Note: the PDK is modified. The flow below ran on IHP SG13G2 with a modified .lib file, in which the cells' delays, pin capacitances and power were randomly rescaled. The results are therefore not those of the original IHP SG13G2. The other PDK files (.lef, .gds, wire RC) are unchanged.

## config.mk

```make
export PLATFORM = ihp-sg13g2
export DESIGN_NAME = rx_frame_ctrl_flat
export DESIGN_NICKNAME = d
export VERILOG_FILES = /design/src/rtl/rx_frame_ctrl_pkg.sv /design/src/rtl/rx_frame_ctrl_if.sv /design/src/rtl/rx_frame_ctrl_watchdog.sv /design/src/rtl/rx_frame_ctrl.sv /design/src/flat_wrapper.sv
export SDC_FILE = /design/constraint.sdc
export NUM_CORES = 1
export LEC_CHECK = 0
export BUFFER_PORTS_ARGS = -buffer_cell sg13g2_buf_4
export CORE_AREA = 24 24 144 147
export CTS_CLUSTER_DIAMETER = 120
export DETAILED_ROUTE_END_ITERATION = 8
export DIE_AREA = 0 0 168 171
export LIB_FILES = /design/modified/sg13g2_stdcell_typ_1p20V_25C.lib
export PLACE_DENSITY_LB_ADDON = 0.15
export SLEW_MARGIN = 30
export SYNTH_ARGS = -nofsm -noshare
export SYNTH_HDL_FRONTEND = slang
export SYNTH_SLANG_ARGS = --single-unit
```

## constraint.sdc

```tcl
create_clock -name clk -period 5 [get_ports clk]
set_input_delay 1.25 -clock clk [delete_from_list [all_inputs] [get_ports clk]]
set_output_delay 1.25 -clock clk [all_outputs]
set_load 0.005 [all_outputs]
```

## src/rtl/rx_frame_ctrl_pkg.sv

```systemverilog
`default_nettype none
//------------------------------------------------------------------------------
// Module : rx_ctrl_pkg
// Brief  : Mode and state encodings shared by the receive frame sequencer and
//          the depacketizer.
// Rev    : 1.0
//------------------------------------------------------------------------------
package rx_ctrl_pkg;

  localparam logic [3:0] MODE_NONE = 4'b0000;
  localparam logic [3:0] MODE_BPSK = 4'b0001;
  localparam logic [3:0] MODE_QPSK = 4'b0010;
  localparam logic [3:0] MODE_MIX  = 4'b0100;

  typedef enum logic [2:0] {
    STATE_IDLE  = 3'd0,
    STATE_PASS  = 3'd1,
    STATE_ARM   = 3'd2,
    STATE_SYNC  = 3'd3,
    STATE_RECV  = 3'd4,
    STATE_FLUSH = 3'd5
  } state_t;

  function automatic logic is_pass_mode(input logic [3:0] mode);
    return (mode == MODE_BPSK) || (mode == MODE_QPSK);
  endfunction

endpackage
`default_nettype wire

```

## src/rtl/rx_frame_ctrl_if.sv

```systemverilog
`default_nettype none
//------------------------------------------------------------------------------
// Module : rx_frame_ctrl_if
// Brief  : Detector, depacketizer-control and statistics signals of the
//          receive frame sequencer.
// Rev    : 1.0
//------------------------------------------------------------------------------
interface rx_frame_ctrl_if #(
  parameter int CNT_WIDTH = 16
);
  logic                 enable;
  logic [3:0]           cfg_mode;
  logic                 SD_flag;
  logic                 PD_flag;
  logic                 BD_flag;
  logic                 pkt_last;
  logic [3:0]           MODE_CTRL;
  logic                 dpkt_rst;
  logic                 clr_det;
  logic                 busy;
  logic [2:0]           state_o;
  logic [CNT_WIDTH-1:0] frame_cnt;
  logic [CNT_WIDTH-1:0] sync_err_cnt;
  logic [CNT_WIDTH-1:0] rx_err_cnt;
  logic                 err_pulse;

  modport master (
    input  enable, cfg_mode, SD_flag, PD_flag, BD_flag, pkt_last,
    output MODE_CTRL, dpkt_rst, clr_det, busy, state_o,
           frame_cnt, sync_err_cnt, rx_err_cnt, err_pulse
  );

  modport slave (
    output enable, cfg_mode, SD_flag, PD_flag, BD_flag, pkt_last,
    input  MODE_CTRL, dpkt_rst, clr_det, busy, state_o,
           frame_cnt, sync_err_cnt, rx_err_cnt, err_pulse
  );
endinterface
`default_nettype wire

```

## src/rtl/rx_frame_ctrl_watchdog.sv

```systemverilog
`default_nettype none
//------------------------------------------------------------------------------
// Module : rx_watchdog
// Brief  : Clearable cycle counter with a terminal-count compare against a
//          runtime-selected limit.
// Rev    : 1.0
//------------------------------------------------------------------------------
module rx_watchdog #(
  parameter int WIDTH = 16
) (
  input  logic             clk,
  input  logic             rst_n,
  input  logic             i_clr,
  input  logic             i_en,
  input  logic [WIDTH-1:0] i_limit,
  output logic             o_tc
);
  localparam logic [WIDTH-1:0] c_one = WIDTH'(1);

  logic [WIDTH-1:0] r_cnt;

  always_ff @(posedge clk or negedge rst_n) begin
    if (!rst_n) begin
      r_cnt <= '0;
    end else if (i_clr) begin
      r_cnt <= '0;
    end else if (i_en) begin
      r_cnt <= r_cnt + c_one;
    end
  end

  // i_limit is the last permitted count, so the pulse marks the final cycle.
  assign o_tc = i_en && !i_clr && (r_cnt == i_limit);

endmodule
`default_nettype wire

```

## src/rtl/rx_frame_ctrl.sv

```systemverilog
`default_nettype none
//------------------------------------------------------------------------------
// Module : rx_frame_ctrl
// Brief  : Receive frame sequencer arming the depacketizer after detection,
//          with sync/receive watchdogs, post-frame flush and statistics.
// Rev    : 1.0
//------------------------------------------------------------------------------
module rx_frame_ctrl
  import rx_ctrl_pkg::*;
#(
  parameter int SYNC_TIMEOUT = 1024,
  parameter int RX_TIMEOUT   = 16'hFFFF,
  parameter int FLUSH_CC     = 4,
  parameter int CNT_WIDTH    = 16
) (
  input  logic            clk,
  input  logic            rst_n,
  rx_frame_ctrl_if.master bus
);
  localparam int WD_MAX = (SYNC_TIMEOUT > RX_TIMEOUT) ? SYNC_TIMEOUT : RX_TIMEOUT;
  localparam int WD_W   = $clog2(WD_MAX + 1);
  localparam int FC_W   = $clog2(FLUSH_CC);

  localparam logic [WD_W-1:0]      c_sync_last  = WD_W'(SYNC_TIMEOUT - 1);
  localparam logic [WD_W-1:0]      c_rx_last    = WD_W'(RX_TIMEOUT - 1);
  localparam logic [FC_W-1:0]      c_flush_last = FC_W'(FLUSH_CC - 1);
  localparam logic [FC_W-1:0]      c_flush_one  = FC_W'(1);
  localparam logic [CNT_WIDTH-1:0] c_cnt_one    = CNT_WIDTH'(1);

  state_t               r_state;
  logic [3:0]           r_cfg;
  logic [3:0]           r_mode_ctrl;
  logic                 r_dpkt_rst;
  logic                 r_clr_det;
  logic                 r_busy;
  logic                 r_err_pulse;
  logic [FC_W-1:0]      r_flush_cnt;
  logic [CNT_WIDTH-1:0] r_frame_cnt;
  logic [CNT_WIDTH-1:0] r_sync_err_cnt;
  logic [CNT_WIDTH-1:0] r_rx_err_cnt;

  logic            w_abort;
  logic            w_go_recv;
  logic            w_wd_clr;
  logic            w_wd_en;
  logic            w_wd_tc;
  logic [WD_W-1:0] w_wd_limit;

  assign w_abort   = !bus.enable || (bus.cfg_mode != r_cfg);
  assign w_go_recv = bus.BD_flag && bus.PD_flag;

  // One watchdog serves both phases: it restarts on SYNC entry (cleared
  // while in ARM) and again on the SYNC->RECV hand-over.
  assign w_wd_en    = (r_state == STATE_SYNC) || (r_state == STATE_RECV);
  assign w_wd_clr   = !w_wd_en || ((r_state == STATE_SYNC) && w_go_recv);
  assign w_wd_limit = (r_state == STATE_RECV) ? c_rx_last : c_sync_last;

  rx_watchdog #(
    .WIDTH (WD_W)
  ) u_watchdog (
    .clk     (clk),
    .rst_n   (rst_n),
    .i_clr   (w_wd_clr),
    .i_en    (w_wd_en),
    .i_limit (w_wd_limit),
    .o_tc    (w_wd_tc)
  );

  always_ff @(posedge clk or negedge rst_n) begin
    if (!rst_n) begin
      r_state        <= STATE_IDLE;
      r_cfg          <= MODE_NONE;
      r_mode_ctrl    <= MODE_NONE;
      r_dpkt_rst     <= 1'b1;
      r_clr_det      <= 1'b0;
      r_busy         <= 1'b0;
      r_err_pulse    <= 1'b0;
      r_flush_cnt    <= '0;
      r_frame_cnt    <= '0;
      r_sync_err_cnt <= '0;
      r_rx_err_cnt   <= '0;
    end else begin
      r_clr_det   <= 1'b0;
      r_err_pulse <= 1'b0;

      // Depacketizer controls follow the state register by one cycle.
      case (r_state)
        STATE_IDLE:  begin r_mode_ctrl <= MODE_NONE; r_dpkt_rst <= 1'b1; end
        STATE_PASS:  begin r_mode_ctrl <= r_cfg;     r_dpkt_rst <= 1'b0; end
        STATE_FLUSH: begin r_mode_ctrl <= MODE_MIX;  r_dpkt_rst <= 1'b1; end
        default:     begin r_mode_ctrl <= MODE_MIX;  r_dpkt_rst <= 1'b0; end
      endcase

      if (r_state != STATE_FLUSH) begin
        r_flush_cnt <= '0;
      end

      case (r_state)
        STATE_IDLE: begin
          if (bus.enable && is_pass_mode(bus.cfg_mode)) begin
            r_state <= STATE_PASS;
            r_cfg   <= bus.cfg_mode;
            r_busy  <= 1'b0;
          end else if (bus.enable && (bus.cfg_mode == MODE_MIX)) begin
            r_state   <= STATE_FLUSH;
            r_cfg     <= bus.cfg_mode;
            r_busy    <= 1'b1;
            r_clr_det <= 1'b1;
          end
        end
        STATE_PASS: begin
          if (w_abort) begin
            r_state <= STATE_IDLE;
            r_busy  <= 1'b0;
          end
        end
        STATE_ARM: begin
          if (w_abort) begin
            r_state <= STATE_IDLE;
            r_busy  <= 1'b0;
          end else if (bus.SD_flag) begin
            r_state <= STATE_SYNC;
            r_busy  <= 1'b1;
          end
        end
        STATE_SYNC: begin
          if (w_abort) begin
            r_state <= STATE_IDLE;
            r_busy  <= 1'b0;
          end else if (w_go_recv) begin
            r_state <= STATE_RECV;
          end else if (!bus.SD_flag) begin
            r_state <= STATE_ARM;
            r_busy  <= 1'b0;
          end else if (w_wd_tc) begin
            r_state        <= STATE_FLUSH;
            r_clr_det      <= 1'b1;
            r_err_pulse    <= 1'b1;
            r_sync_err_cnt <= r_sync_err_cnt + c_cnt_one;
          end
        end
        STATE_RECV: begin
          if (w_abort) begin
            r_state <= STATE_IDLE;
            r_busy  <= 1'b0;
          end else if (bus.pkt_last) begin
            r_state     <= STATE_FLUSH;
            r_clr_det   <= 1'b1;
            r_frame_cnt <= r_frame_cnt + c_cnt_one;
          end else if (w_wd_tc) begin
            r_state      <= STATE_FLUSH;
            r_clr_det    <= 1'b1;
            r_err_pulse  <= 1'b1;
            r_rx_err_cnt <= r_rx_err_cnt + c_cnt_one;
          end
        end
        STATE_FLUSH: begin
          if (w_abort) begin
            r_state <= STATE_IDLE;
            r_busy  <= 1'b0;
          end else if (r_flush_cnt == c_flush_last) begin
            r_state <= STATE_ARM;
            r_busy  <= 1'b0;
          end else begin
            r_flush_cnt <= r_flush_cnt + c_flush_one;
          end
        end
        default: begin
          r_state <= STATE_IDLE;
          r_busy  <= 1'b0;
        end
      endcase
    end
  end

  assign bus.MODE_CTRL    = r_mode_ctrl;
  assign bus.dpkt_rst     = r_dpkt_rst;
  assign bus.clr_det      = r_clr_det;
  assign bus.busy         = r_busy;
  assign bus.state_o      = r_state;
  assign bus.frame_cnt    = r_frame_cnt;
  assign bus.sync_err_cnt = r_sync_err_cnt;
  assign bus.rx_err_cnt   = r_rx_err_cnt;
  assign bus.err_pulse    = r_err_pulse;

endmodule
`default_nettype wire

```

## src/flat_wrapper.sv

```systemverilog
// flat-port wrapper written by rule: the top's interface ports become plain ports
module rx_frame_ctrl_flat import rx_ctrl_pkg::*;
#(
  parameter int SYNC_TIMEOUT = 1024,
  parameter int RX_TIMEOUT   = 16'hFFFF,
  parameter int FLUSH_CC     = 4,
  parameter int CNT_WIDTH    = 16
)
  (clk, rst_n, bus_enable, bus_cfg_mode, bus_SD_flag, bus_PD_flag, bus_BD_flag, bus_pkt_last, bus_MODE_CTRL, bus_dpkt_rst, bus_clr_det, bus_busy, bus_state_o, bus_frame_cnt, bus_sync_err_cnt, bus_rx_err_cnt, bus_err_pulse);
  rx_frame_ctrl_if #(.CNT_WIDTH(CNT_WIDTH)) bus_i ();
  input  logic clk;
  input  logic rst_n;
  input wire logic [$bits(bus_i.enable)-1:0] bus_enable;
  input wire logic [$bits(bus_i.cfg_mode)-1:0] bus_cfg_mode;
  input wire logic [$bits(bus_i.SD_flag)-1:0] bus_SD_flag;
  input wire logic [$bits(bus_i.PD_flag)-1:0] bus_PD_flag;
  input wire logic [$bits(bus_i.BD_flag)-1:0] bus_BD_flag;
  input wire logic [$bits(bus_i.pkt_last)-1:0] bus_pkt_last;
  output wire logic [$bits(bus_i.MODE_CTRL)-1:0] bus_MODE_CTRL;
  output wire logic [$bits(bus_i.dpkt_rst)-1:0] bus_dpkt_rst;
  output wire logic [$bits(bus_i.clr_det)-1:0] bus_clr_det;
  output wire logic [$bits(bus_i.busy)-1:0] bus_busy;
  output wire logic [$bits(bus_i.state_o)-1:0] bus_state_o;
  output wire logic [$bits(bus_i.frame_cnt)-1:0] bus_frame_cnt;
  output wire logic [$bits(bus_i.sync_err_cnt)-1:0] bus_sync_err_cnt;
  output wire logic [$bits(bus_i.rx_err_cnt)-1:0] bus_rx_err_cnt;
  output wire logic [$bits(bus_i.err_pulse)-1:0] bus_err_pulse;
  assign bus_i.enable = bus_enable;
  assign bus_i.cfg_mode = bus_cfg_mode;
  assign bus_i.SD_flag = bus_SD_flag;
  assign bus_i.PD_flag = bus_PD_flag;
  assign bus_i.BD_flag = bus_BD_flag;
  assign bus_i.pkt_last = bus_pkt_last;
  assign bus_MODE_CTRL = bus_i.MODE_CTRL;
  assign bus_dpkt_rst = bus_i.dpkt_rst;
  assign bus_clr_det = bus_i.clr_det;
  assign bus_busy = bus_i.busy;
  assign bus_state_o = bus_i.state_o;
  assign bus_frame_cnt = bus_i.frame_cnt;
  assign bus_sync_err_cnt = bus_i.sync_err_cnt;
  assign bus_rx_err_cnt = bus_i.rx_err_cnt;
  assign bus_err_pulse = bus_i.err_pulse;
  rx_frame_ctrl #(.SYNC_TIMEOUT(SYNC_TIMEOUT), .RX_TIMEOUT(RX_TIMEOUT), .FLUSH_CC(FLUSH_CC), .CNT_WIDTH(CNT_WIDTH)) u_core (.clk(clk), .rst_n(rst_n), .bus(bus_i));
endmodule
```

## ihp-sg13g2_excerpts/config.mk

```make
# From ihp-sg13g2/config.mk (excerpt)
# The design's config.mk overrides what is set with ?=.
export DONT_USE_CELLS += \
sg13g2_lgcp_1 \
sg13g2_sighold \
sg13g2_slgcp_1 \
sg13g2_dfrbp_2
export MIN_ROUTING_LAYER    ?= Metal2
export MAX_ROUTING_LAYER    ?= Metal5
```

## ihp-sg13g2_excerpts/tech.lef

```lef
# From ihp-sg13g2/lef/sg13g2_tech.lef (excerpt)
LAYER Metal2
  TYPE ROUTING ;
  DIRECTION VERTICAL ;
  PITCH 0.48 ;
  WIDTH 0.20 ;
END Metal2
LAYER Metal3
  TYPE ROUTING ;
  DIRECTION HORIZONTAL ;
  PITCH 0.42 ;
  WIDTH 0.20 ;
END Metal3
LAYER Metal4
  TYPE ROUTING ;
  DIRECTION VERTICAL ;
  PITCH 0.48 ;
  WIDTH 0.20 ;
END Metal4
LAYER Metal5
  TYPE ROUTING ;
  DIRECTION HORIZONTAL ;
  PITCH 0.42 ;
  WIDTH 0.20 ;
END Metal5
# From ihp-sg13g2/lef/sg13g2_stdcell.lef (excerpt)
SITE CoreSite
  CLASS CORE ;
  SIZE 0.48 BY 3.78 ;
END CoreSite
```

## ihp-sg13g2_excerpts/setRC.tcl

```tcl
# From ihp-sg13g2/setRC.tcl (excerpt)
# kohm/um and pF/um, for estimates until the routed wires are extracted.
set_layer_rc -layer Metal2 -resistance 2.53519E-03 -capacitance 1.69121E-04
set_layer_rc -layer Metal3 -resistance 1.54329E-03 -capacitance 1.82832E-04
set_layer_rc -layer Metal4 -resistance 6.31424E-04 -capacitance 1.66454E-04
set_layer_rc -layer Metal5 -resistance 6.84051E-04 -capacitance 8.57431E-05
set_wire_rc -signal -resistance 2.07259E-03 -capacitance 1.73072E-04
set_wire_rc -clock -resistance 2.48603E-03 -capacitance 1.44812E-04
```

## ihp-sg13g2_excerpts/modified/cells.lib

```liberty
/* Modified .lib (not the original IHP SG13G2 values) */
/* Excerpt of the modified library that the flow read. Cells: for some kinds of gate, the type with
   the most total area after synthesis. It also covers part of the worst setup path after layout.
   Delay tables are given for some arcs of that path, cut to the rows and columns near its slews and
   loads. Where several tables fit an arc's edges, the slowest sets its delay; tables that set no
   delay on this path are left out. The other tables are samples, cut to their first index points.
   Everything else is left out. */
/* /design/modified/sg13g2_stdcell_typ_1p20V_25C.lib (modified) */
library (sg13g2_stdcell_typ_1p20V_25C) {
  delay_model : table_lookup;
  capacitive_load_unit (1,pf);
  leakage_power_unit : "1pW";
  time_unit : "1ns";
  voltage_unit : "1V";
  input_threshold_pct_fall : 50;
  input_threshold_pct_rise : 50;
  nom_voltage : 1.2;
  output_threshold_pct_fall : 50;
  output_threshold_pct_rise : 50;
  slew_lower_threshold_pct_fall : 20;
  slew_lower_threshold_pct_rise : 20;
  slew_upper_threshold_pct_fall : 80;
  slew_upper_threshold_pct_rise : 80;
  power_lut_template (POWER_7x7ds1) {
    variable_1 : input_transition_time;
    variable_2 : total_output_net_capacitance;
  }
  lu_table_template (TIMING_DELAY_7x7ds1) {
    variable_1 : input_net_transition;
    variable_2 : total_output_net_capacitance;
  }
  power_lut_template (passive_POWER_7x1ds1) {
    variable_1 : input_transition_time;
  }
  cell (sg13g2_a21oi_1) {
    area : 9.072;
    cell_leakage_power : 171.716;
    pin (Y) {
      direction : "output";
      function : "!((A1*A2)+B1)";
      max_capacitance : 0.3;
      timing () {
        related_pin : "A1";
        timing_sense : negative_unate;
        timing_type : combinational;
        cell_rise (TIMING_DELAY_7x7ds1) {
          index_1 ("0.0186, 0.0966, 0.174");
          index_2 ("0.001, 0.0234");
          values ( \
            "0.0347135, 0.13224", \
            "0.0537594, 0.15626", \
            "0.0641851, 0.176454" \
          );
        }
      }
    }
    pin (A1) {
      direction : "input";
      capacitance : 0.00394824;
    }
    pin (A2) {
      direction : "input";
      capacitance : 0.00399483;
    }
    pin (B1) {
      direction : "input";
      capacitance : 0.00377056;
    }
  }
  cell (sg13g2_and2_1) {
    area : 9.072;
    cell_leakage_power : 156.875;
    pin (X) {
      direction : "output";
      function : "(A*B)";
      max_capacitance : 0.3;
      timing () {
        related_pin : "A";
        timing_sense : positive_unate;
        timing_type : combinational;
        cell_rise (TIMING_DELAY_7x7ds1) {
          index_1 ("0.0186, 0.0966, 0.174");
          index_2 ("0.001, 0.0234, 0.039");
          values ( \
            "0.0590048, 0.120223, 0.159119", \
            "0.0876536, 0.149738, 0.188566", \
            "0.106454, 0.169274, 0.208303" \
          );
        }
      }
    }
    pin (A) {
      direction : "input";
      capacitance : 0.00246628;
    }
    pin (B) {
      direction : "input";
      capacitance : 0.00246004;
    }
  }
  cell (sg13g2_buf_1) {
    area : 7.2576;
    cell_leakage_power : 125.761;
    pin (X) {
      direction : "output";
      function : "A";
      max_capacitance : 0.3;
    }
    pin (A) {
      direction : "input";
      capacitance : 0.00291977;
    }
  }
  cell (sg13g2_buf_4) {
    area : 14.5152;
    pin (X) {
      direction : "output";
      function : "A";
      max_capacitance : 1.2;
      timing () {
        related_pin : "A";
        timing_sense : positive_unate;
        timing_type : combinational;
        cell_fall (TIMING_DELAY_7x7ds1) {
          index_1 ("0.0186, 0.0966");
          index_2 ("0.001, 0.0936");
          values ( \
            "0.0611957, 0.124113", \
            "0.0978482, 0.161754" \
          );
        }
      }
    }
    pin (A) {
      direction : "input";
      capacitance : 0.00477577;
    }
  }
  cell (sg13g2_dfrbpq_1) {
    area : 48.9888;
    cell_leakage_power : 709.617;
    pin (Q) {
      direction : "output";
      function : "IQ";
      max_capacitance : 0.3;
      timing () {
        related_pin : "CLK";
        timing_sense : non_unate;
        timing_type : rising_edge;
        cell_rise (TIMING_DELAY_7x7ds1) {
          index_1 ("0.0186, 0.0966");
          index_2 ("0.001, 0.0234, 0.039");
          values ( \
            "0.137555, 0.194969, 0.233087", \
            "0.170617, 0.228538, 0.266758" \
          );
        }
      }
    }
    pin (CLK) {
      direction : "input";
      capacitance : 0.00249271;
      internal_power () {
        rise_power (passive_POWER_7x1ds1) {
          index_1 ("0.0186, 0.0966, 0.174");
          values ( \
            "0.0117096, 0.0113001, 0.0113281" \
          );
        }
      }
    }
    pin (D) {
      direction : "input";
      capacitance : 0.00127766;
    }
    pin (RESET_B) {
      direction : "input";
      capacitance : 0.00457799;
    }
    ff (IQ,IQN) {
      clear : "RESET_B'";
      clocked_on : "CLK";
      next_state : "D";
    }
  }
  cell (sg13g2_inv_1) {
    area : 5.4432;
    cell_leakage_power : 78.754;
    pin (Y) {
      direction : "output";
      function : "!(A)";
      max_capacitance : 0.3;
      timing () {
        related_pin : "A";
        timing_sense : negative_unate;
        timing_type : combinational;
        cell_rise (TIMING_DELAY_7x7ds1) {
          index_1 ("0.0186, 0.0966, 0.174");
          index_2 ("0.001, 0.0234, 0.039");
          values ( \
            "0.0242663, 0.100178, 0.151202", \
            "0.0470034, 0.150307, 0.203364", \
            "0.058362, 0.190015, 0.24926" \
          );
        }
      }
    }
    pin (A) {
      direction : "input";
      capacitance : 0.00344094;
    }
  }
  cell (sg13g2_mux2_1) {
    area : 18.144;
    cell_leakage_power : 226.632;
    pin (X) {
      direction : "output";
      function : "(!S*A0)+(S*A1)";
      max_capacitance : 0.3;
      timing () {
        related_pin : "A0";
        timing_sense : positive_unate;
        timing_type : combinational;
        cell_rise (TIMING_DELAY_7x7ds1) {
          index_1 ("0.0186, 0.0966, 0.174");
          index_2 ("0.001, 0.0234, 0.039");
          values ( \
            "0.0816506, 0.154637, 0.200513", \
            "0.118354, 0.191684, 0.23766", \
            "0.14333, 0.217583, 0.263707" \
          );
        }
      }
    }
    pin (A0) {
      direction : "input";
      capacitance : 0.00261372;
    }
    pin (A1) {
      direction : "input";
      capacitance : 0.00271153;
    }
    pin (S) {
      direction : "input";
      capacitance : 0.00474729;
    }
  }
  cell (sg13g2_nand2_1) {
    area : 7.2576;
    cell_leakage_power : 114.556;
    pin (Y) {
      direction : "output";
      function : "!(A*B)";
      max_capacitance : 0.3;
      internal_power () {
        related_pin : "B";
        rise_power (POWER_7x7ds1) {
          index_1 ("0.0186, 0.0966");
          index_2 ("0.001, 0.0234, 0.039");
          values ( \
            "0.00245523, 0.00264093, 0.00260987", \
            "0.00226322, 0.00246959, 0.00247613" \
          );
        }
      }
    }
    pin (A) {
      direction : "input";
      capacitance : 0.00357855;
    }
    pin (B) {
      direction : "input";
      capacitance : 0.00369287;
    }
  }
  cell (sg13g2_nand4_1) {
    area : 10.8864;
    pin (Y) {
      direction : "output";
      function : "!(A*B*C*D)";
      max_capacitance : 0.3;
      timing () {
        related_pin : "A";
        timing_sense : negative_unate;
        timing_type : combinational;
        cell_fall (TIMING_DELAY_7x7ds1) {
          index_1 ("0.3294, 0.6408");
          index_2 ("0.001, 0.0234, 0.039");
          values ( \
            "0.147275, 0.417248, 0.566626", \
            "0.191691, 0.527121, 0.69893" \
          );
        }
      }
    }
    pin (A) {
      direction : "input";
      capacitance : 0.00356008;
    }
    pin (B) {
      direction : "input";
      capacitance : 0.00373282;
    }
    pin (C) {
      direction : "input";
      capacitance : 0.00375605;
    }
    pin (D) {
      direction : "input";
      capacitance : 0.00371918;
    }
  }
  cell (sg13g2_nor2_1) {
    area : 7.2576;
    cell_leakage_power : 109.459;
    pin (Y) {
      direction : "output";
      function : "!(A+B)";
      max_capacitance : 0.3;
    }
    pin (A) {
      direction : "input";
      capacitance : 0.00319271;
    }
    pin (B) {
      direction : "input";
      capacitance : 0.00306501;
    }
  }
  cell (sg13g2_nor3_2) {
    area : 16.3296;
    pin (Y) {
      direction : "output";
      function : "!(A+B+C)";
      max_capacitance : 0.6;
      timing () {
        related_pin : "B";
        timing_sense : negative_unate;
        timing_type : combinational;
        cell_rise (TIMING_DELAY_7x7ds1) {
          index_1 ("0.0186, 0.0966");
          index_2 ("0.001, 0.0468");
          values ( \
            "0.077637, 0.323274", \
            "0.107092, 0.358186" \
          );
        }
      }
    }
    pin (A) {
      direction : "input";
      capacitance : 0.00604767;
    }
    pin (B) {
      direction : "input";
      capacitance : 0.00603939;
    }
    pin (C) {
      direction : "input";
      capacitance : 0.00585044;
    }
  }
  cell (sg13g2_o21ai_1) {
    area : 9.072;
    cell_leakage_power : 129.173;
    pin (Y) {
      direction : "output";
      function : "!((A1+A2)*B1)";
      max_capacitance : 0.3;
      timing () {
        related_pin : "A1";
        timing_sense : negative_unate;
        timing_type : combinational;
        cell_rise (TIMING_DELAY_7x7ds1) {
          index_1 ("0.0186, 0.0966");
          index_2 ("0.001, 0.0234");
          values ( \
            "0.0768677, 0.257171", \
            "0.109651, 0.294437" \
          );
        }
      }
    }
    pin (A1) {
      direction : "input";
      capacitance : 0.00340527;
    }
    pin (A2) {
      direction : "input";
      capacitance : 0.00337401;
    }
    pin (B1) {
      direction : "input";
      capacitance : 0.00324173;
    }
  }
  cell (sg13g2_or2_1) {
    area : 9.072;
    cell_leakage_power : 201.066;
    pin (X) {
      direction : "output";
      function : "(A+B)";
      max_capacitance : 0.3;
      timing () {
        related_pin : "A";
        timing_sense : positive_unate;
        timing_type : combinational;
        cell_rise (TIMING_DELAY_7x7ds1) {
          index_1 ("0.0186, 0.0966, 0.174");
          index_2 ("0.001, 0.0234, 0.039");
          values ( \
            "0.0434024, 0.0942026, 0.127646", \
            "0.0720184, 0.123222, 0.156706", \
            "0.0904727, 0.142345, 0.175798" \
          );
        }
      }
    }
    pin (A) {
      direction : "input";
      capacitance : 0.00340687;
    }
    pin (B) {
      direction : "input";
      capacitance : 0.00317003;
    }
  }
  cell (sg13g2_xnor2_1) {
    area : 14.5152;
    cell_leakage_power : 183.081;
    pin (Y) {
      direction : "output";
      function : "!(A^B)";
      max_capacitance : 0.3;
      timing () {
        related_pin : "B";
        timing_sense : positive_unate;
        timing_type : combinational;
        when : "A";
        cell_fall (TIMING_DELAY_7x7ds1) {
          index_1 ("0.0966, 0.174");
          index_2 ("0.001, 0.0234, 0.039");
          values ( \
            "0.0956414, 0.181811, 0.240546", \
            "0.114768, 0.202003, 0.260717" \
          );
        }
      }
      internal_power () {
        related_pin : "B";
        rise_power (POWER_7x7ds1) {
          index_1 ("0.0186, 0.0966, 0.174");
          index_2 ("0.001, 0.0234, 0.039");
          values ( \
            "0.0101024, 0.0100604, 0.00983124", \
            "0.00967419, 0.0098744, 0.00982575", \
            "0.00968127, 0.00989211, 0.00982227" \
          );
        }
      }
    }
    pin (A) {
      direction : "input";
      capacitance : 0.00590288;
    }
    pin (B) {
      direction : "input";
      capacitance : 0.00534273;
    }
  }
}
```

The following results are with the modified .lib, not the original.
* After elaboration in Yosys (flattened, before gate mapping)
Index checks and enable logic that the tools add are counted. W data, S select, Z words.
Word-level totals: logic and storage cells 111, bits in registers 81
Operators by class: reductions and logical operators 24, add/subtract/negate cells 5, muxes and demuxes 48, bitwise operators 3, eq/ne operators 19
Operators by type and width (number):
- $add A16 B1 Y16 const B | 4
- $mux W16 | 3
- $mux W3 | 13
- $mux W1 | 21
- $pmux W3 S6 | 1
- $eq A16 B16 Y1 | 1
- $ne A3 B2 Y1 const B | 3
- $mux W2 | 4
- $mux W4 | 2
- $pmux W4 S2 | 1
- $reduce_and A4 Y1 | 2
- $eq A3 B2 Y1 const B | 2
- $eq A3 B3 Y1 const B | 2
- $logic_and A1 B1 Y1 | 6
- $ne A3 B1 Y1 const B | 2
- $reduce_and A6 Y1 | 1
- $pmux W1 S5 | 1
- $reduce_and A5 Y1 | 1
- $eq A4 B1 Y1 const B | 1
- $eq A4 B2 Y1 const B | 1
- $eq A4 B3 Y1 const B | 1
- $logic_or A1 B1 Y1 | 4
- $ne A2 B1 Y1 const B | 2
- $ne A4 B4 Y1 | 1
- other kinds (13) | 19

* Depth between registers and ports, before layout
word-level depth 12, gate-level depth with buffers 8, mapped depth without buffers 6

* By module
A second synthesis with hierarchy kept.
Second synthesis, totals: cell total of the unflattened synthesis 386, area total of the unflattened synthesis 7273.7 um^2
Modules (own cells, without submodules):
- rx_frame_ctrl | seq. area each 3184.3 um^2, area each 5555.5 um^2, instances 1, cells an instance 285
- rx_watchdog | seq. area each 783.8 um^2, area each 1718.2 um^2, instances 1, cells an instance 101

* Worst setup path after synthesis
No wires, ideal clock.
path kind in2reg, start in bus_cfg_mode[3], end reg u_core.r_rx_err_cnt[15] (netlist: u_core.bus.rx_err_cnt[15]), cell stages on the path 6, path buffers 0, slack 2477 ps, arrival time 2416 ps, setup time 107 ps, cell sequence xor2_1 > nor3_2 > nand4_1 > nor4_2 > nand4_1 > xnor2_1
Between the ends: cells in the longest elaborated chain, start to end 4
Ends and longest elaborated chain:
- start, declared | line flat_wrapper.sv:14 | input wire logic [$bits(bus_i.cfg_mode)-1:0] bus_cfg_mode;
- $ne A4 B4 Y1 | line rx_frame_ctrl.sv:49 | assign w_abort = !bus.enable || (bus.cfg_mode != r_cfg);
- $logic_or A1 B1 Y1 | line rx_frame_ctrl.sv:49
- $not A1 Y1 (no line)
- $reduce_and A4 Y1 (no line)
- end signal, assigned | line rx_frame_ctrl.sv:154 | r_rx_err_cnt <= r_rx_err_cnt + c_cnt_one;
- end, declared | line rx_frame_ctrl.sv:40 | logic [CNT_WIDTH-1:0] r_rx_err_cnt;
No other way between the ends. A chain may end at the register's enable or synchronous reset.

* Worst setup path after layout
start in bus_cfg_mode[1], end reg u_core.r_rx_err_cnt[15] (netlist: u_core.bus.rx_err_cnt[15])
The elaborated chain is that of the path after synthesis.

* Cells and area after synthesis, for the excerpt's cell types
Instances and area:
- dfrbpq_1 | number 81, area 3968.1 um^2
- xnor2_1 | number 42, area 609.6 um^2
- nand2_1 | number 36, area 261.3 um^2
- nor2_1 | number 34, area 246.8 um^2
- nand4_1 | number 16, area 174.2 um^2
- and2_1 | number 15, area 136.1 um^2
- o21ai_1 | number 15, area 136.1 um^2
- nor3_2 | number 5, area 81.6 um^2
- a21oi_1 | number 8, area 72.6 um^2
- inv_1 | number 13, area 70.8 um^2
- mux2_1 | number 3, area 54.4 um^2
- or2_1 | number 5, area 45.4 um^2
- buf_1 | number 4, area 29.0 um^2
- other types (18) | number 92, area 1119.4 um^2
- total | number 369, area 7005.4 um^2

* Cell delays on the worst setup path of the routed design
Loads are pin plus wire capacitance. Wire resistance can move a delay away from a plain table lookup.
Start of the path: path kind in2reg, arrival at the input port 1.2500 ns
Arc by arc:
- buf_4 | pins A -> X, transitions fall -> fall, wire delay to the input 0.0001 ns, input transition 0.0001 ns, output load 0.0237 pF, cell delay 0.0678 ns
- xor2_1 | pins B -> X, transitions fall -> fall, wire delay to the input 0.0001 ns, input transition 0.0306 ns, output load 0.0085 pF, cell delay 0.0976 ns
- nor3_2 | pins B -> Y, transitions fall -> rise, wire delay to the input 0.0001 ns, input transition 0.0642 ns, output load 0.0450 pF, cell delay 0.3336 ns
- nand4_1 | pins A -> Y, transitions rise -> fall, wire delay to the input 0.0011 ns, input transition 0.3690 ns, output load 0.0141 pF, cell delay 0.3151 ns
- nor4_2 | pins D -> Y, transitions fall -> rise, wire delay to the input 0.0002 ns, input transition 0.2660 ns, output load 0.0274 pF, cell delay 0.3559 ns
- nand4_1 | pins D -> Y, transitions rise -> fall, wire delay to the input 0.0004 ns, input transition 0.3588 ns, output load 0.0059 pF, cell delay 0.2311 ns
- xnor2_1 | pins B -> Y, transitions fall -> fall, wire delay to the input 0.0000 ns, input transition 0.1434 ns, output load 0.0016 pF, cell delay 0.1097 ns
At the end point: arrival time 2.7627 ns, data required time 5.2560 ns, slack 2.4933 ns

The following results are with the modified .lib, not the original.
==> impl_metrics.csv <==
group,metric,value,unit
route,vias_per_cell,5.97,
cells_and_area,nets,482,
sta,tightest_slew,0.491,ns
cts,hold_buffers,0,
route,drt_iter0_markers,109,
sta,finalSetupViolCount,0,
sta,period_needed,2.51,ns
worst_setup_path,crit_path_start_kind,"input port",
route,wl_metal3,5860,um
worst_setup_path,critPathArrivalTime,2.76,ns
power,p_leak,630,nW
placement,gp_routability_congestion,0.523,
floorplanning,die_y,171,um
run_status,violations,"fanout limit",
yosys,synth-compound-area-share,4.09,%
yosys,synthSimpleGateAreaFrac,23.0,%
run_status,status,"finished, violations left",
floorplanning,rows,31,
yosys,syn_inst,369,
cts,cts_setup_buffers,0,
yosys,synth_top_area_share,56.6,%
yosys,synth_xor_area_share,14.1,%
sta,rsz0062_at_grt,"false",
sta,fmax,0.399,GHz
cts,root_buffer,"buf_4",
sta,fin_crit_sh,50.1,%
route,drc,0,
route,wl_metal2,6010,um
cells_and_area,layout_common_cells,"81 x dfrbpq_1, 70 x buf_4, 42 x xnor2_1, 36 x nand2_1, 34 x nor2_1",
power,power.total,0.00185,W
global_routing,grt_pass1_vias,3046,
cells_and_area,post_route_cells_drive_above_1_share,20.0,%
cells_and_area,fin_area,0.00861,sq mm
floorplanning,die_x,168,um
yosys,ys_ff_latch,81,
cts,cts_tree,"done",
yosys,yosys.cell_types.count,31,
global_routing,antenna_found_initial,0,
cells_and_area,seqCellArea,0.00397,sq mm
yosys,yosysTopAreaCell,"dfrbpq_1",
sta,maxSlewHeadroom,80.4,%
placement,place_area,0.00811,sq mm
cells_and_area,antenna-diode-count,0,
worst_setup_path,crit_path_max_fanout,8,
cells_and_area,multiInputGateArea,0.00294,sq mm
cells_and_area,final_common_cell,"dfrbpq_1",
yosys,muxShareOfSynthArea,0.777,%
worst_setup_path,worstPathRequired,5.26,ns
yosys,yosysWarnings,1,
floorplanning,design.core.area,0.0141,sq mm
sta,slew_violations,0,
cts,cts.sinks,81,
yosys,syn_nets,380,
sta,hold_viol_final,0,
global_routing,grt_use_total,6.01,%
cts,insertion_delay,0.36,ns
route,wl,12000,um
job,maxCapViolCount,0,
placement,hpwl,9450,um
route,wl_metal4,141,um
cells_and_area,fillers,731,
sta,setup_tns,0,ns
yosys,synth_area_leaders,"dfrbpq_1 57%, xnor2_1 8.7%, xor2_1 5.4%",
power,ir_drop,3.26,mV
cts,cts_max_level,4,
cts,cts_resized,0,
cells_and_area,syn_to_final_growth,22.9,%
yosys,syn_area,0.00701,sq mm
sta,drv_fanout,1,
worst_setup_path,end_kind,"flip-flop",
floorplanning,tapCellCount,0,
placement,pre_cts_slack,2.14,ns
route,drtPass1Iterations,5,
worst_setup_path,critPathKind,"in2reg",
route,vias,2888,
global_routing,grt_max_degree,17,
global_routing,overflow,0,
sta,timing.final.ws_setup,2.49,ns
global_routing,grt_pass1_wl,19700,um
yosys,synth_comb_area_leader,"simple AND/OR/NAND/NOR gates",
min_path,hp-class,"reg2reg",
floorplanning,initial_core_util,49.8,%
floorplanning,io_pins,70,
route,routedWlPerCell,24.8,um
cts,cts.path.max_buffers,2,
sta,clock_skew,0.00369,ns
cts,clk_pin_slew,0.03,ns
power,p_per_area,215,mW/mm^2
yosys,yosysSeqAreaShare,56.6,%
route,drtAntennaViolNets,0,
floorplanning,die_area,0.0287,sq mm
cts,cts_inserted_buffers,17,
yosys,postSynthAreaPerCell,19.0,sq um
placement,portBuffers,69,
[state kept, by name, indices dropped and copies added (netlist names), 2 cells and up]
register,flops
u_core.bus.MODE_CTRL,4
u_core.r_cfg,4
u_core.bus.frame_cnt,16
u_core.bus.sync_err_cnt,16
u_core.bus.rx_err_cnt,16
u_core.bus.state_o,3
u_core.u_watchdog.r_cnt,16
u_core.r_flush_cnt,2
[report_power, final]
part	internal [W]	switching, W
combinational	0.000123	0.000115
clock	0.000403	0.000179
sequential	0.000997	0.0000308
total	0.00152	0.000324
[metrics by stage]
step / utilization (%) / instances / hold WS, ns
CTS: 61.2 / 484 / 0.252
floorplan: - / 369 / 0.232
detailed placement: 57.7 / 452 / 0.243
global route: 61.2 / 484 / 0.258
finish: 61.2 / 484 / 0.248
global placement: 57.7 / 452 / 0.242
[cell families after synthesis]
group                     count (synthesis)
and+or+nand+nor                         171
buffers and inverters                    17
xor gates and xnor gates                 68
DFF                                      81
AOI/OAI and AO/OA                        29
muxes                                     3
[synthesized netlist by cell type, drive strengths merged]
| library cell | number |
|---|---|
| dfrbpq | 81 |
| nand3b | 2 |
| nand3 | 20 |
| inv | 13 |
| mux2 | 3 |
| xor2 | 26 |
| nor3 | 15 |
| nor2 | 35 |
| or4 | 1 |
| nor2b | 2 |
| and4 | 7 |
| nand2b | 5 |
| nand4 | 16 |
| a21oi | 9 |
| and2 | 15 |
| or2 | 5 |
| xnor2 | 42 |
| or3 | 2 |
| a21o | 3 |
| o21ai | 15 |
| nand2 | 36 |
| a221oi | 1 |
| and3 | 2 |
| nor4 | 8 |
| a22oi | 1 |
| buf | 4 |
[critical path, cell delays in order]
cell and delay [ns]:
buf_4 0.07, xor2_1 0.10, nor3_2 0.33, nand4_1 0.32, nor4_2 0.36, nand4_1 0.23, xnor2_1 0.11
[path summary, 6_finish.rpt]
path	startpoint	to	slack [ns]	depth (start not counted)
max	bus_cfg_mode[1]	u_core.bus.rx_err_cnt[15]	2.49	7
min	u_core.bus.sync_err_cnt[15]	u_core.bus.sync_err_cnt[15]	0.25	1
max reg2reg	u_core.bus.state_o[2]	u_core.bus.sync_err_cnt[14]	3.21	7
min reg2reg	u_core.bus.sync_err_cnt[15]	u_core.bus.sync_err_cnt[15]	0.25	1
max in group asynchronous	rst_n	u_core.bus.frame_cnt[10]	3.03	5
min in group asynchronous	rst_n	u_core.u_watchdog.r_cnt[8]	1.06	1
[metal layers]
metal	track usage (%)	share of wire [%]
Metal3	10.2	49
Metal2	14.3	50
Metal4	0	1.2
Metal5	0	0.11
[cell type report]
| cell class | count | area share [%] |
|---|---|---|
| flip-flops and latches | 81 | 46.1 |
| multi-input cells | 271 | 34.1 |
| repair buffers | 87 | 13.2 |
| clock buffers | 32 | 5.82 |
| inverters | 13 | 0.822 |
Power figures use the tool's default switching activity.
